===== src/rtl/dzcpu_uop_sequencer.sv =====
// dzcpu micro-op sequencer: opcode fetch, LUT decode, ucode ROM walk, 0xCB prefix.
// Define DZCPU_CB_TRAP_EN to trap on unmapped CB opcodes (CB LUT index 0).
module dzcpu_uop_sequencer #(
  parameter logic [4:0] JCB_OP = 5'h1F
) (
  input  logic        iClock,
  input  logic        iReset,
  input  logic [7:0]  iMop,
  input  logic        iMopValid,
  input  logic        iStall,
  input  logic        iZ,
  input  logic [7:0]  iFlowIdx,
  input  logic [7:0]  iCbFlowIdx,
  input  logic [11:0] iUop,
  output logic [7:0]  oMop,
  output logic [7:0]  oUopAddr,
  output logic [11:0] oUop,
  output logic        oUopValid,
  output logic        oPcInc,
  output logic        oRetire,
  output logic        oIllegal
);

  typedef enum logic [2:0] {
    FETCH,
    DECODE,
    EXEC,
    CBDEC,
    TRAP
  } state_t;

  state_t      state, state_nxt;
  logic [7:0]  mop_q, mop_nxt;
  logic [7:0]  addr_q, addr_nxt;
  logic        uop_valid, pc_inc, retire;
  logic [2:0]  flow;
  logic [4:0]  op;

  assign flow = iUop[11:9];
  assign op   = iUop[8:4];

  always_ff @(posedge iClock or negedge iReset) begin
    if (!iReset) begin
      state  <= FETCH;
      mop_q  <= '0;
      addr_q <= '0;
    end else begin
      state  <= state_nxt;
      mop_q  <= mop_nxt;
      addr_q <= addr_nxt;
    end
  end

  always_comb begin
    state_nxt = state;
    mop_nxt   = mop_q;
    addr_nxt  = addr_q;
    uop_valid = 1'b0;
    pc_inc    = 1'b0;
    retire    = 1'b0;
    if (!iStall) begin
      unique case (state)
        FETCH: begin
          if (iMopValid) begin
            mop_nxt   = iMop;
            state_nxt = DECODE;
          end
        end
        DECODE: begin
          addr_nxt  = iFlowIdx;
          state_nxt = EXEC;
        end
        EXEC: begin
          uop_valid = 1'b1;
          unique case (1'b1)
            flow == 3'd1: pc_inc = 1'b1;
            flow == 3'd2: retire = 1'b1;
            flow == 3'd3: begin
              pc_inc = 1'b1;
              retire = 1'b1;
            end
            flow == 3'd4: begin
              pc_inc = 1'b1;
              retire = iZ;
            end
            default: ;
          endcase
          // The prefix jump overrides flow sequencing; pulses still fire.
          if (op == JCB_OP) begin
            mop_nxt   = iMop;
            state_nxt = CBDEC;
          end else if (retire) begin
            state_nxt = FETCH;
          end else begin
            addr_nxt = addr_q + 8'd1;
          end
        end
        CBDEC: begin
`ifdef DZCPU_CB_TRAP_EN
          if (iCbFlowIdx == 8'd0) begin
            state_nxt = TRAP;
          end else begin
            addr_nxt  = iCbFlowIdx;
            state_nxt = EXEC;
          end
`else
          addr_nxt  = iCbFlowIdx;
          state_nxt = EXEC;
`endif
        end
        TRAP: state_nxt = TRAP;
        default: state_nxt = FETCH;
      endcase
    end
  end

  assign oMop      = mop_q;
  assign oUopAddr  = addr_q;
  assign oUop      = iUop;
  assign oUopValid = uop_valid;
  assign oPcInc    = pc_inc;
  assign oRetire   = retire;
`ifdef DZCPU_CB_TRAP_EN
  assign oIllegal  = (state == TRAP);
`else
  assign oIllegal  = 1'b0;
`endif

endmodule


===== config.mk =====
export PLATFORM = asap7
export DESIGN_NAME = dzcpu_uop_sequencer
export DESIGN_NICKNAME = d
export VERILOG_FILES = /design/src/rtl/dzcpu_uop_sequencer.sv
export SDC_FILE = /design/constraint.sdc
export NUM_CORES = 1
export LEC_CHECK = 0
export BUFFER_PORTS_ARGS = -buffer_cell BUFx2_ASAP7_75t_R
export CORE_ASPECT_RATIO = 1.4
export CORE_MARGIN = 1
export CORE_UTILIZATION = 40
export CORNER = BC
export DETAILED_ROUTE_END_ITERATION = 7
export PLACE_DENSITY = 0.7
export SETUP_SLACK_MARGIN = 15.0
export SYNTH_ARGS = -nofsm -noshare
export SYNTH_HDL_FRONTEND = slang
export SYNTH_SLANG_ARGS = --single-unit

===== constraint.sdc =====
# times in ps, capacitances in fF
create_clock -name iClock -period 225 [get_ports iClock]
set_input_delay 45 -clock iClock [delete_from_list [all_inputs] [get_ports iClock]]
set_output_delay 45 -clock iClock [all_outputs]
set_load 5 [all_outputs]

# --- Word-level counts from Yosys, hierarchy flattened ---
# Index checks and enable logic that the tools add are counted.
# W data, S select, Z words.
op_classes:
  muxes: 20
  bitwise_logic: 1
  n_addsub: 1
  eq_ne: 14
  reduce_logical: 9
op_table:
  columns: ["cell", "count"]
  rows:
  - ["$mux W8", 4]
  - ["$pmux W8 S3", 1]
  - ["$pmux W8 S2", 1]
  - ["$eq A3 B2 Y1 const B", 4]
  - ["$pmux W3 S4", 1]
  - ["$mux W1", 9]
  - ["$mux W3", 3]
  - ["$add A8 B1 Y8 const B", 1]
  - ["$ne A2 B2 Y1 const B", 4]
  - ["$reduce_and A4 Y1", 2]
  - ["$eq A3 B1 Y1 const B", 2]
  - ["$eq A3 B3 Y1 const B", 2]
  - ["$eq A5 B5 Y1 const B", 1]
  - ["$reduce_or A2 Y1", 2]
  - ["$logic_not A3 Y1", 1]
  - ["$ne A3 B3 Y1 const B", 1]
  - ["$reduce_and A3 Y1", 1]
  - ["$reduce_bool A3 Y1", 1]
  - ["$reduce_or A3 Y1", 1]
  - ["$pmux W1 S2", 1]
  - ["$reduce_bool A2 Y1", 1]
  - ["$not A1 Y1", 1]
totals:
  word_cells: 48
  reg_bits: 19
  output_inout_bits: 32

# --- Longest topological paths before layout ---
logic_depth:
  depth_word: 8
  depth_mapped: 7

# --- Least setup slack after synthesis ---
# Ideal clock, no wire load.
synth_path:
  path_kind: "register to output"
  startpoint: "reg state[1]"
  endpoint: "out oRetire"
  path_slack_ps: 24.2
  stages_incl_launch_ff: 5
  arrival_time_ps: 155.8
  required_time_ps: 180.0
  path_cell_list: "DFFASRHQNx1 > INVx1 > AND3x1 > AND2x2 > OA21x2"
synth_via:
  elab_chain_cells: 3
synth_lines:
  columns: ["item", "line", "text"]
  rows:
  - ["from (decl)", "32", "state_t state, state_nxt;"]
  - ["from (signal assigned)", "48", "state <= state_nxt;"]
  - ["$eq A3 B2 Y1", "62", "unique case (state)"]
  - ["$mux W1", "62", null]
  - ["$mux W1", "61", "if (!iStall) begin"]
  - ["to (decl)", "20", "output logic oRetire,"]
# Every way passes these cells.

# --- Worst setup path in the final report ---
# Ends and elaborated chain as after synthesis.

==> run summary <==
CTS max path bufs - 2
Worst-Skew Late Latency - 35 ps
Outcome - finished, final reports clean
Ys flop type - DFFASRHQNx1
Vias per cell - 5.52
Pwr/cell area - 31900 mW/mm^2
DR iter-0 viols - 37
Final period utilization - 96.3%
Residual DRC count - 0
Req. time, crit path - 180 ps
IO Count - 73
Relative slew slack - 81.1%
Commonest cells in the netlist - INVx1 (26), AO21x1 (23), DFFASRHQNx1 (19)
Fin crit period - 217 ps
RSZ-0062 raised after global routing - true
Setup ws final - 8.21 ps
Nets - 286
Max frequency - 4610 MHz
Fin cells - 306
Chip Width - 8.04 um
Dpl cell area - 26.5 um^2
Worst hold path class - in -> async
# rows - 31
Wire per inst - 1.48 um
Area Growth Syn to Fin - 35.1%
Async S/R FF share, synth - 100%
Grt ovf - 0
CTS root buf - BUFx2
GP Congestion - 0.545
Most numerous cell in the Yosys netlist - INVx1
Crit path capture type - output port
Final hold vios - 0
Full die area - 84.0 um^2
Vias in the first global route - 1732
Port Buf Inserts - 63
Setup TNS - 0 ps
CTS Buf Count - 3
Placed cell count - 296
Final wirelength - 454 um
Cell Area, Synth - 20.4 um^2
Total track usage - 6.72%
Yosys warning total - 1
Depth of the CTS H-tree - 1
Vias - 1688
ANT nets after route - 0
CTS sink cnt - 19
Ant diodes - 0
Final Instance Area - 27.6 um^2
WS Path Type - reg -> out
Post-synth top area share - 35.3%
Share of post-route cells with drive strength above 1 - 45.1%
Max Transition Viols Final - 0
Final setup fails - 0
# hold bufs at CTS - 0
Startpoint types - flop
Total power - 0.880 mW
Maximum vdd ir drop - 0.00507 V
Gate Count Post-Synth - 165
First-pass GRT wire length - 730 um
Synth top area cells - DFFASRHQNx1 (35%), AO21x1 (9.9%), INVx1 (5.6%), NOR2x1 (5.6%), BUFx2 (5.0%)
Largest net degree at the start of global routing - 20
Distinct cells, synth - 34
Height of the die - 10.5 um
Layout filler cell count - 321
Initial Util - 40.7%
Worst Path Max Fanout - 4
Max-cap violation count - 0
Pre-antenna DRT Iters - 2
Static Leak - 13.8 nW
Final HPWL DP - 370 um
TritonCTS clock tree - done
Pre-CTS setup slack - 28.0 ps
Yosys reg bits - 19
WP data arrival - 172 ps
Core box area - 50.2 um^2
Mapped Avg Cell Area - 0.124 um^2
Worst Tran Pin Value - 60.5 ps
Clock Pin Slew Worst Setup and Hold Paths - 27 ps
Clk_skew - 3.02 ps
Post-synthesis sequential area ratio - 35.3%
Largest area contributor in the netlist - DFFASRHQNx1
==> cells by family (layout without fill, tap and decap cells) <==
kind of cell / count (synthesis) / after routing / share of synthesized area [%]
AND/OR/NAND/NOR: 49 / 49 / 22.9
AO/OA/AOI/OAI: 48 / 48 / 25.8
buffers and inverters: 45 / 106 / 14.0
flip-flops: 19 / 19 / 35.3
other: 2 / 20 / 0.429
XOR/XNOR: 2 / 2 / 1.64
==> where the power goes <==
part	total [mW]	internal (mW)	switching, mW
Combinational	0.559	0.262	0.297
Sequential	0.256	0.204	0.0514
Clock	0.0656	0.0212	0.0443
==> cell type report <==
| class | instances | area, um^2 | area share (%) |
|---|---|---|---|
| Timing Repair Buffer | 75 | 5.73 | 20.8 |
| Tap cell | 62 | 1.81 | 6.56 |
| Multi-Input combinational cell | 99 | 10.5 | 37.9 |
| Sequential cell | 19 | 7.20 | 26.1 |
| Clock buffer | 3 | 0.219 | 0.793 |
| Clock inverter | 1 | 0.0875 | 0.317 |
| Tie cell | 20 | 0.875 | 3.17 |
| Inverter | 27 | 1.20 | 4.34 |
==> critical path, stage by stage, from the launching register on <==
cell and delay, ps:
DFFASRHQNx1 53, INVx1 16, AND3x4 22, AND2x4 14, OA21x2 16, BUFx6f 14
==> through the flow <==
step | hold WS, ps | util, %
detailed placement | 46.1 | 52.7
finish | 13.1 | 55.0
floorplan | 28.1 | -
global route | 12.6 | 55.0
global placement | 45.6 | 52.7
CTS | 13.7 | 54.8
==> final timing paths <==
check	slack [ps]	end	cells past startpoint	start
worst max-delay path	8	oRetire	5	state[1]
worst min-delay path	13	oMop[2]	1	iReset
worst max register to register	37	oUopAddr[7]	6	state[1]
worst min register to register	46	oUopAddr[7]	1	oUopAddr[7]
max in group asynchronous	197	oUopAddr[1]	1	iReset
min in group iClock	19	oMop[0]	2	iMop[0]
==> flip-flops by register name, summed over array words and instances, names as in the netlist <==
signal / cells
oUopAddr: 8
state: 3
oMop: 8
==> timing repair <==
item / in CTS / in global routing
pin swaps: 2 / 2
setup buffers: 5 / 1
resized for setup: 7 / 1
setup endpoints to repair: 3 / 3
==> routing by layer <==
metal	wire [um]	GRT usage, %	part of all wire [%]	vias to the layer above
M1	-	-	-	679
M2	154	13.0	34	864
M3	220	13.8	48	104
M4	45	2.42	9.9	41
M5	33	3.76	7.3	0
M6	0	0	0	0
M7	0	0	0	-
==> layout by cell type (no fill, tap or decap), types with 2 or more instances in the layout <==
| master | instances |
|---|---|
| NOR2x1 | 13 |
| AND2x2 | 7 |
| OR2x2 | 2 |
| AO21x1 | 23 |
| BUFx3 | 13 |
| INVx1 | 26 |
| AND3x1 | 6 |
| BUFx2 | 64 |
| OR3x1 | 6 |
| OAI21x1 | 2 |
| AOI211x1 | 2 |
| AOI21x1 | 2 |
| AO221x1 | 2 |
| TIEHIx1 | 19 |
| DFFASRHQNx1 | 19 |
| AND4x1 | 5 |
| NAND2x1 | 3 |
| OA211x2 | 3 |
| OA21x2 | 9 |
No activity file was read; power rests on OpenSTA's default activity.
